### config.mk
export PLATFORM = asap7
export DESIGN_NAME = aud_src_sched_flat
export DESIGN_NICKNAME = d
export VERILOG_FILES = /design/src/rtl/aud_src_sched_pkg.sv /design/src/rtl/aud_src_sched_if.sv /design/src/rtl/aud_edge_sync.sv /design/src/rtl/aud_src_sched.sv /design/src/flat_wrapper.sv
export SDC_FILE = /design/constraint.sdc
export NUM_CORES = 1
export LEC_CHECK = 0
export CAP_MARGIN = 20
export CORE_MARGIN = 1.2
export CORE_UTILIZATION = 60
export CORNER = TC
export DETAILED_ROUTE_END_ITERATION = 8
export DONT_BUFFER_PORTS = 1
export GPL_TIMING_DRIVEN = 0
export HOLD_SLACK_MARGIN = 8.0
export PLACE_DENSITY = 0.84
export SETUP_SLACK_MARGIN = 2.0
export SLEW_MARGIN = 5
export SYNTH_ARGS = -nofsm -noshare
export SYNTH_HDL_FRONTEND = slang
export SYNTH_SLANG_ARGS = --single-unit
### constraint.sdc
# times in ps, capacitances in fF
create_clock -name clk_in -period 660 [get_ports clk_in]
set_input_delay 66 -clock clk_in [delete_from_list [all_inputs] [get_ports clk_in]]
set_output_delay 66 -clock clk_in [all_outputs]
set_load 1 [all_outputs]
### src/rtl/aud_src_sched_pkg.sv
// Shared audio package: source-policy encodings, scheduler FSM state type,
// the default sample width and a saturating counter helper.
package aud_src_sched_pkg;

  localparam int AUD_DATA_W = 16;

  // Source policy driven on the mode input.
  typedef enum logic [1:0] {
    MODE_SRC0 = 2'b00,   // src0 only
    MODE_SRC1 = 2'b01,   // src1 only
    MODE_RR   = 2'b10,   // round-robin between the two sources
    MODE_PRIO = 2'b11    // fixed priority, src0 wins
  } mode_e;

  typedef enum logic [1:0] {
    ST_IDLE       = 2'd0,
    ST_WAIT_FRAME = 2'd1,
    ST_SELECT     = 2'd2
  } state_e;

  localparam logic [7:0] UNDERRUN_MAX = 8'hFF;

  // Increment that sticks at UNDERRUN_MAX instead of wrapping.
  function automatic logic [7:0] sat_inc8(input logic [7:0] v);
    return (v == UNDERRUN_MAX) ? v : v + 8'd1;
  endfunction

endpackage

### src/rtl/aud_src_sched_if.sv
// Two-source sample handshake bundle between audio sources and the scheduler.
//   src0_data/src1_data   : offered samples
//   src0_valid/src1_valid : sample offered
//   src0_ready/src1_ready : sample accepted this cycle
// master = source side, slave = scheduler side.
interface aud_src_sched_if
  import aud_src_sched_pkg::*;
#(
  parameter int DATA_W = AUD_DATA_W
);
  logic [DATA_W-1:0] src0_data;
  logic [DATA_W-1:0] src1_data;
  logic              src0_valid;
  logic              src1_valid;
  logic              src0_ready;
  logic              src1_ready;

  modport master (
    output src0_data, src1_data, src0_valid, src1_valid,
    input  src0_ready, src1_ready
  );

  modport slave (
    input  src0_data, src1_data, src0_valid, src1_valid,
    output src0_ready, src1_ready
  );
endinterface

### src/rtl/aud_edge_sync.sv
// Two-flop synchronizer for an asynchronous serial-audio clock (LRCK/BCLK)
// followed by a falling-edge detector.
//   clk_in  : system clock
//   rst_n   : asynchronous active-low reset
//   async_i : asynchronous input
//   fall_o  : registered one-cycle pulse per detected 1->0 transition
// A fall before edge 1 reaches sync_q after edge 2 and fall_o after edge 3.
module aud_edge_sync (
  input  logic clk_in,
  input  logic rst_n,
  input  logic async_i,
  output logic fall_o
);

  logic meta_q;
  logic sync_q;
  logic last_q;
  logic fall_q;

  // NOTE: sequential state uses non-blocking assignments so every register
  // samples the pre-edge value of its neighbour; blocking here would collapse
  // the synchronizer chain into a single flop.
  always_ff @(posedge clk_in or negedge rst_n) begin
    if (!rst_n) begin
      meta_q <= 1'b0;
      sync_q <= 1'b0;
      last_q <= 1'b0;
      fall_q <= 1'b0;
    end else begin
      meta_q <= async_i;
      sync_q <= meta_q;
      last_q <= sync_q;
      fall_q <= last_q & ~sync_q;
    end
  end

  assign fall_o = fall_q;

endmodule

### src/rtl/aud_src_sched.sv
// Audio source scheduler: once per LRCK frame, picks one of two sample
// sources according to mode and loads its sample into the DAC data register.
//   clk_in       : 50 MHz system clock
//   rst_n        : asynchronous active-low reset
//   enable       : run; low mutes (dac_data=0) and idles
//   mode         : source policy (see mode_e)
//   lrck_in      : asynchronous DAC LRCK
//   clr_stat     : single-cycle clear of underrun statistics
//   src_if       : two-source valid/ready sample handshake
//   dac_data     : held sample to the transmitter
//   frame_tick   : one-cycle pulse per LRCK falling edge
//   active_src   : index of the last granted source
//   underrun     : sticky underrun flag
//   underrun_cnt : saturating underrun count
module aud_src_sched
  import aud_src_sched_pkg::*;
#(
  parameter int DATA_W    = AUD_DATA_W,
  parameter bit HOLD_LAST = 1'b1
) (
  input  logic              clk_in,
  input  logic              rst_n,
  input  logic              enable,
  input  logic [1:0]        mode,
  input  logic              lrck_in,
  input  logic              clr_stat,
  aud_src_sched_if.slave    src_if,
  output logic [DATA_W-1:0] dac_data,
  output logic              frame_tick,
  output logic              active_src,
  output logic              underrun,
  output logic [7:0]        underrun_cnt
);

  state_e            state_q, state_d;
  logic [DATA_W-1:0] dac_q, dac_d;
  logic              active_q, active_d;
  logic              under_q, under_d;
  logic [7:0]        cnt_q, cnt_d;
  logic [7:0]        cnt_base;

  mode_e mode_s;
  logic  elig0, elig1;
  logic  gnt_any, gnt_idx;
  logic  sel_live;

  aud_edge_sync u_lrck_sync (
    .clk_in (clk_in),
    .rst_n  (rst_n),
    .async_i(lrck_in),
    .fall_o (frame_tick)
  );

  assign mode_s = mode_e'(mode);

  // Inline arbiter. A source outside the current policy is never eligible,
  // so its valid is ignored and its ready stays low.
  always_comb begin
    // NOTE: every signal written in always_comb gets a default first, so no
    // path leaves it unassigned and no latch is inferred.
    elig0   = src_if.src0_valid && (mode_s != MODE_SRC1);
    elig1   = src_if.src1_valid && (mode_s != MODE_SRC0);
    gnt_any = elig0 || elig1;
    gnt_idx = elig0 ? 1'b0 : 1'b1;
    if (mode_s == MODE_RR && elig0 && elig1) begin
      gnt_idx = ~active_q;
    end
  end

  // Grants are confined to the single SELECT cycle; dropping enable in that
  // cycle mutes instead of consuming a sample.
  assign sel_live          = (state_q == ST_SELECT) && enable;
  assign src_if.src0_ready = sel_live && gnt_any && !gnt_idx;
  assign src_if.src1_ready = sel_live && gnt_any &&  gnt_idx;

  // FSM state register.
  // NOTE: every register, including the sample register, is cleared by the
  // async reset so outputs are defined before the first frame.
  always_ff @(posedge clk_in or negedge rst_n) begin
    if (!rst_n) state_q <= ST_IDLE;
    else        state_q <= state_d;
  end

  // FSM next state. Ticks seen in IDLE or SELECT are simply not looked at.
  always_comb begin
    state_d = state_q;
    case (state_q)
      ST_IDLE:       state_d = ST_WAIT_FRAME;
      ST_WAIT_FRAME: if (frame_tick) state_d = ST_SELECT;
      ST_SELECT:     state_d = ST_WAIT_FRAME;
      default:       state_d = ST_IDLE;
    endcase
    if (!enable) state_d = ST_IDLE;
  end

  // Datapath next state. clr_stat is applied first so a coincident underrun
  // lands on top of the cleared values (flag=1, count=1).
  always_comb begin
    dac_d    = dac_q;
    active_d = active_q;
    cnt_base = clr_stat ? 8'd0 : cnt_q;
    under_d  = clr_stat ? 1'b0 : under_q;
    cnt_d    = cnt_base;
    if (!enable) begin
      dac_d = '0;
    end else if (sel_live) begin
      if (gnt_any) begin
        dac_d    = gnt_idx ? src_if.src1_data : src_if.src0_data;
        active_d = gnt_idx;
      end else begin
        under_d = 1'b1;
        cnt_d   = sat_inc8(cnt_base);
        if (!HOLD_LAST) dac_d = '0;
      end
    end
  end

  always_ff @(posedge clk_in or negedge rst_n) begin
    if (!rst_n) begin
      dac_q    <= '0;
      active_q <= 1'b1;  // src0 wins the first round-robin tie
      under_q  <= 1'b0;
      cnt_q    <= 8'd0;
    end else begin
      dac_q    <= dac_d;
      active_q <= active_d;
      under_q  <= under_d;
      cnt_q    <= cnt_d;
    end
  end

  assign dac_data     = dac_q;
  assign active_src   = active_q;
  assign underrun     = under_q;
  assign underrun_cnt = cnt_q;

endmodule

### src/flat_wrapper.sv
// flat-port wrapper written by rule: the top's interface ports become plain ports
module aud_src_sched_flat import aud_src_sched_pkg::*;
#(
  parameter int DATA_W    = AUD_DATA_W,
  parameter bit HOLD_LAST = 1'b1
)
  (clk_in, rst_n, enable, mode, lrck_in, clr_stat, dac_data, frame_tick, active_src, underrun, underrun_cnt, src_if_src0_data, src_if_src1_data, src_if_src0_valid, src_if_src1_valid, src_if_src0_ready, src_if_src1_ready);
  aud_src_sched_if #(.DATA_W(DATA_W)) src_if_i ();
  input  logic clk_in;
  input  logic rst_n;
  input  logic enable;
  input  logic [1:0] mode;
  input  logic lrck_in;
  input  logic clr_stat;
  output logic [DATA_W-1:0] dac_data;
  output logic frame_tick;
  output logic active_src;
  output logic underrun;
  output logic [7:0] underrun_cnt;
  input wire logic [$bits(src_if_i.src0_data)-1:0] src_if_src0_data;
  input wire logic [$bits(src_if_i.src1_data)-1:0] src_if_src1_data;
  input wire logic [$bits(src_if_i.src0_valid)-1:0] src_if_src0_valid;
  input wire logic [$bits(src_if_i.src1_valid)-1:0] src_if_src1_valid;
  output wire logic [$bits(src_if_i.src0_ready)-1:0] src_if_src0_ready;
  output wire logic [$bits(src_if_i.src1_ready)-1:0] src_if_src1_ready;
  assign src_if_i.src0_data = src_if_src0_data;
  assign src_if_i.src1_data = src_if_src1_data;
  assign src_if_i.src0_valid = src_if_src0_valid;
  assign src_if_i.src1_valid = src_if_src1_valid;
  assign src_if_src0_ready = src_if_i.src0_ready;
  assign src_if_src1_ready = src_if_i.src1_ready;
  aud_src_sched #(.DATA_W(DATA_W), .HOLD_LAST(HOLD_LAST)) u_core (.clk_in(clk_in), .rst_n(rst_n), .enable(enable), .mode(mode), .lrck_in(lrck_in), .clr_stat(clr_stat), .src_if(src_if_i), .dac_data(dac_data), .frame_tick(frame_tick), .active_src(active_src), .underrun(underrun), .underrun_cnt(underrun_cnt));
endmodule
==> results.md, run 1 <==
* Pwr per Cell Area at 2880 nW/um2
* CP cell instances: INVx2, OR4x1, BUFx3, NAND2x2, BUFx2, AND2x2
* Synth top area cells: DFFASRHQNx1 47%, AND3x1 12%, AO21x1 12%, INVx1 5.6%, NOR2x1 2.7%
* Relative slew margins at between 50% and 60%
* Vias in the first global route at 1,784
* Chip Height at just under 9 um
* Launch point of the worst reg-to-reg path: u_core.underrun_cnt[5]
* Pin count of the biggest net entering global routing at 33
* Cell accounting for the most synthesized area: DFFASRHQNx1
* Via count at 1,901
* PortBufs at 0
* Critical path launch point type: flop
* Congestion Overflow GR at 0
* Total Wirelength at about 540 um
* Clock Tree Buf Depth at 2
* Core Region at roughly 40 um2
* Mapped Area at around 26 um2
* Sequential-to-total area share from yosys stat at approximately 47%
* Max Clock Skew at around 4.4 ps
* TritonCTS clock tree: done
* VDD IR max at roughly 1100 uV
* Min-delay src: clr_stat
* TritonCTS Sinks at 32
* Mean Syn Cell Area at around 0.13 um2
* Fin crit share at a little over half
* I/O pin cnt at 70
* Slowest stage delay, CP at roughly 70 ps
* Final net count at 277
* Setup violations, final at 0
* Worst-Margin Slew at between 100 and 150 ps
* Num CTS Buffers at 5
* Cells after synthesis at around 200
* Avg Vias per Cell at 6.74
* Row count at 23
* First-pass GRT wire length at 868 um
* Hold path cells at 2
* Total GRT Usage at under 10%
* Drt pass-1 iters at 2
* Synth Register Bits at 32
* Routed Antenna Nets at 0
* Ys Warns at 1
* Clock root buffer: BUFx2
* Die W at around 8.9 um
* Worst skew pair latency at 50 ps
* F_max at ~2800 MHz
* Tmin final at approximately 360 ps
* Post-DP HPWL at ~430 um
* Place WS at ~360 ps
* Post_cts resized at 0
* R2R depth at 5
* Routed len/inst at slightly below 2 um
* Final hold vios at 0
* Global placement routability congestion at 0.544
* Die area at 80.1 um2
* Layout cell share with drive strength beyond 1 at 16.5%
* Initial core utilization at around 64%
* RR Endpoint: u_core.underrun_cnt[2]
* Initial DRC count at 20
* Area grow syn2layout at 14.1%
* Req. time, crit path at a little under 600 ps
* Ant diodes at 0
* Critical Path Fanout Max at 10
* Status: finished, final reports clean
* RSZ-0062 raised after global routing: no
* Hold endpoint: u_core.underrun_cnt[7]
* Max_cap viols at 0
* Fin. max-slew vios at 0
* Worst Setup End Kind: output port
* Final Worst Setup Slack at a little over 300 ps
* Max H-tree Level at 2
* Critical path's slowest cell: DFFASRHQNx1
* Netlist cell types at 27
* Worst hold path class: in2reg
* Crit path DAT at just under 300 ps
* Static Leakage at around 20 nW
* Tot Pwr at about 0.085 mW
* Reg-to-reg setup timing slack at approximately 380 ps
* Synth top area share at a little under half
* DRC at 0
* Final TNS setup at 0 ps
* WHS at 25.3 ps
* Reg clk slew, reported paths at 28 ps
* Util after Layout at about 73%
* Setup bufs post-CTS at 0
* Setup CP Type: reg2out
placed cells by master (no fill, tap or decap), types with 2 or more instances in the layout:
cell type    instances
NAND2x1              4
BUFx8                2
OR4x1                4
DFFASRHQNx1         32
AO21x1              35
BUFx2               16
OR3x1                2
AND3x1              36
AND2x2               4
OAI21x1              5
AOI21x1              2
AND4x1               2
TIEHIx1             32
INVx1               33
NOR2x1               8
OA21x2               4
OR2x2                3
AO211x2              2
layout make-up:
class                      instances  area, um2
sequential                        32       12.1
multi-input combinational        118       11.2
fill                             205       10.9
inverter                          34       1.50
tie                               32       1.40
tap                               46       1.34
buffer                            10      0.816
clock buffer                       7      0.714
timing repair buffer               3      0.219
synth_stat cells:
cell type,count
AND2x2,4
AND3x1,36
AND3x2,1
AND4x1,2
AO211x2,2
AO21x1,35
AO21x2,1
AOI211x1,1
AOI21x1,2
BUFx2,8
BUFx3,1
BUFx6f,1
DFFASRHQNx1,32
INVx1,33
INVx2,1
NAND2x1,4
NAND2x2,1
NOR2x1,8
OA211x2,1
OA21x2,4
OAI21x1,5
OR2x2,3
OR3x1,2
OR4x1,4
OR5x1,1
OR5x2,1
TIEHIx1,1
what timing repair did:
item,4_1_cts,5_1_grt
hold endpoints to repair,33,1
endpoints found under the setup margin,0,0
hold buffers,2,1
registers in the layout, indices dropped and copies added, names as in the netlist:
register                   cells
u_core.underrun                1
u_core.state_q                 2
u_core.u_lrck_sync.sync_q      1
u_core.u_lrck_sync.fall_o      1
u_core.u_lrck_sync.meta_q      1
u_core.underrun_cnt            8
u_core.active_src              1
u_core.dac_data               16
u_core.u_lrck_sync.last_q      1
logic make-up after synthesis:
kind of cell           after synthesis  synth area share (%)
and+or+nand+nor                     67                  23.7
AOI/OAI and AO/OA                   51                  20.0
buffers and inverters               44                  9.01
DFF                                 32                  47.1
other                                1                 0.170
worst max path at each step:
| stage | endpoint | startpoint | cells after the start | slack [ps] |
|---|---|---|---|---|
| 2_1_floorplan | src_if_src1_ready | mode[0] | 5 | 378 |
| 3_3_place_gp | src_if_src1_ready | u_core.active_src | 6 | 364 |
| 4_1_cts | src_if_src1_ready | u_core.active_src | 6 | 303 |
| 3_5_place_dp | src_if_src1_ready | mode[0] | 5 | 361 |
| 5_1_grt | src_if_src1_ready | u_core.active_src | 6 | 290 |
| 6_report | src_if_src1_ready | u_core.active_src | 6 | 303 |
critical path: cells and delay by family (launching register included):
| family | cells | cell delay (ps) |
|---|---|---|
| buffers and inverters | 3 | 79 |
| AND/OR/NAND/NOR | 3 | 89 |
| flip-flops | 1 | 70 |
metrics by stage:
stage | std cells | cell area (um2)
floorplan | 226 | 27.1
global placement | 272 | 28.4
detailed placement | 272 | 28.4
CTS | 281 | 29.3
global route | 282 | 29.4
finish | 282 | 29.4
power by group:
part	switching (mW)	total (mW)	leakage [nW]	internal [mW]
combinational	0.00811	0.0135	14.1	0.00537
clock	0.0176	0.0354	0.819	0.0178
sequential	0.000772	0.0358	4.73	0.0350
total	0.0265	0.0846	19.7	0.0581
per-layer routing:
metal	global-route usage, %	vias to the layer above	wire (um)
M6	0	0	0
M4	4.01	47	75
M1	-	700	-
M2	17.9	980	168
M7	0	-	0
M5	5.27	0	55
M3	16.3	174	244
Power figures use the tool's default switching activity.
==> inputs of run 2 (changes only) <==
Settings changed: CORE_UTILIZATION 60 to 56, PLACE_DENSITY 0.84 to 0.83.
Clock period 660 ps to 290 ps, I/O delays scaled along.
==> results.md, run 2 (synthesis results as in run 1) <==
* Final TNS setup at 0 ps
* Die W at around 9.2 um
* Row count at 24
* Die area at 84.2 um2
* CP cell instances: OR5x2, OA21x2, OA211x2, NAND2x1, AND3x2
* Num CTS Buffers at 5
* Vias in the first global route at 1,879
* Max_cap viols at 0
* TritonCTS clock tree: done
* Critical path launch point type: flop
* Gate power share at 21.4%
* Area grow syn2layout at 25.2%
* Via count at approximately 2,100
* Fin crit share at a little over nine tenths
* Status: finished, final reports clean
* Pint at 0.137 mW
* Launch point of the worst reg-to-reg path: u_core.underrun_cnt[5]
* Layout cell share with drive strength beyond 1 at around 28%
* Req. time, crit path at between 300 and 400 ps
* Routed len/inst at 1.69 um
* Drt pass-1 iters at 3
* Reg clk slew, reported paths at 30 ps
* Congestion Overflow GR at 0
* RR Endpoint: u_core.underrun_cnt[2]
* Worst-Margin Slew at roughly 140 ps
* Core Region at around 43 um2
* Crit path DAT at 312 ps
* Critical path's slowest cell: DFFASRHQNx1
* I/O pin cnt at 70
* Most common cell after layout, fill and taps aside: BUFx2
* Setup violations, final at 0
* Avg Vias per Cell at about 6.4
* Buf/Inv on CP at 0
* Global placement routability congestion at ~0.53
* Tmin final at 277 ps
* Chip Height at a little over 9 um
* Worst skew pair latency at roughly 50 ps
* Worst Setup End Kind: flop
* Total Wirelength at ~540 um
* Switching Fraction at about a third
* Delay-heaviest family, CP: simple AND/OR/NAND/NOR gates
* Final net count at 314
* Routed Antenna Nets at 0
* Fin. max-slew vios at 0
* Setup CP Type: reg2reg
* Post-DP HPWL at roughly 390 um
* Clock power frac at 38.4%
* Place WS at about 15 ps
* Largest register FFs at 16
* Worst hold path class: in2async
* Clock root buffer: BUFx2
* First-pass GRT wire length at 880 um
* Critical Path Fanout Max at 5
* Static Leakage at approximately 22 nW
* DRC at 0
* TritonCTS Sinks at 32
* Clock Tree Buf Depth at 2
* Ant diodes at 0
* Critical path depth at 5
* F_max at roughly 3600 MHz
* P_sw at between 0.06 and 0.07 mW
* Most frequent cells in the layout: 52 x BUFx2, 35 x AND3x1, 35 x AO21x1, 33 x INVx1
* Final Worst Setup Slack at 12.5 ps
* RSZ-0062 raised after global routing: no
* Part of the power in registers at ~40%
* Relative slew margins at 56.7%
* Final hold vios at 0
* Max H-tree Level at 2
* Initial core utilization at about three fifths
* Pin count of the biggest net entering global routing at 33
* Initial DRC count at 33
* PortBufs at 0
* Reg-to-reg setup timing slack at approximately 13 ps
* Pwr per Cell Area at between 6000 and 7000 nW/um2
* VDD IR max at between 1000 and 1500 uV
* Max Clock Skew at ~3.6 ps
* Total GRT Usage at under 10%
* Slowest stage delay, CP at roughly 76 ps
* R2R depth at 5
==> run 2: cell count changes in the layout (fill, tap and decap cells not counted), sizes merged <==
| cell | change |
|---|---|
| BUF | +38 |
==> run 2: power by group through the flow <==
stage               clock network, mW  logic (mW)  registers (mW)
floorplan                           0      0.0249          0.0838
global placement                    0      0.0271          0.0839
detailed placement                  0      0.0272          0.0840
CTS                            0.0784      0.0424          0.0811
global route                   0.0829      0.0458          0.0811
finish                         0.0774      0.0432          0.0811
==> run 2: worst max path at each step <==
stage,from,end,slack (ps)
global placement,u_core.underrun_cnt[1],u_core.underrun_cnt[2],18
detailed placement,u_core.underrun_cnt[1],u_core.underrun_cnt[2],15
floorplan,u_core.underrun_cnt[1],u_core.underrun_cnt[2],27
finish,u_core.underrun_cnt[5],u_core.underrun_cnt[2],13
global route,u_core.state_q[0],src_if_src1_ready,3
CTS,u_core.active_src,u_core.dac_data[15],8
==> run 2: metrics by stage <==
stage / utilization, % / instance area [um2] / hold WS (ps) / total power [mW] / instances
2_1_floorplan: - / 27.1 / 2.33 / 0.109 / 226
3_3_place_gp: 65.7 / 28.5 / 7.44 / 0.111 / 274
3_5_place_dp: 65.7 / 28.5 / 7.27 / 0.111 / 274
4_1_cts: 73.9 / 32.1 / 8.08 / 0.202 / 321
5_1_grt: 74.2 / 32.2 / 11.4 / 0.210 / 322
6_report: 74.2 / 32.2 / 13.2 / 0.202 / 322
==> run 2: per-layer routing <==
layer / wire length, um / up-vias / share of wire, % / track usage (%)
M1: - / 775 / - / -
M2: 173 / 1066 / 32 / 16.3
M3: 246 / 180 / 45 / 14.9
M4: 85 / 41 / 16 / 4.80
M5: 38 / 0 / 7.0 / 4.01
M6: 0 / 0 / 0 / 0
M7: 0 / - / 0 / 0
==> run 2: layout make-up <==
class | instances | area [um2]
clock buffer | 8 | 0.685
buffer | 7 | 0.627
fill | 231 | 11.2
multi-input combinational | 118 | 11.3
tie | 32 | 1.40
sequential | 32 | 12.1
tap | 48 | 1.40
timing repair buffer | 43 | 3.21
inverter | 34 | 1.50
==> run 2: worst reg2reg max path, delay by kind of cell (launching register included) <==
family / cells / stage delay (ps)
AND/OR/NAND/NOR: 3 / 115
flip-flops: 1 / 76
AO/OA/AOI/OAI: 2 / 72
==> run 2: what timing repair did <==
action | 4_1_cts | 5_1_grt
pin swaps | 1 | 0
setup endpoints to repair | 2 | 15
hold buffers | 39 | 1
setup buffers | 3 | 0
endpoints found under the hold margin | 54 | 1
resized for setup | 1 | 2
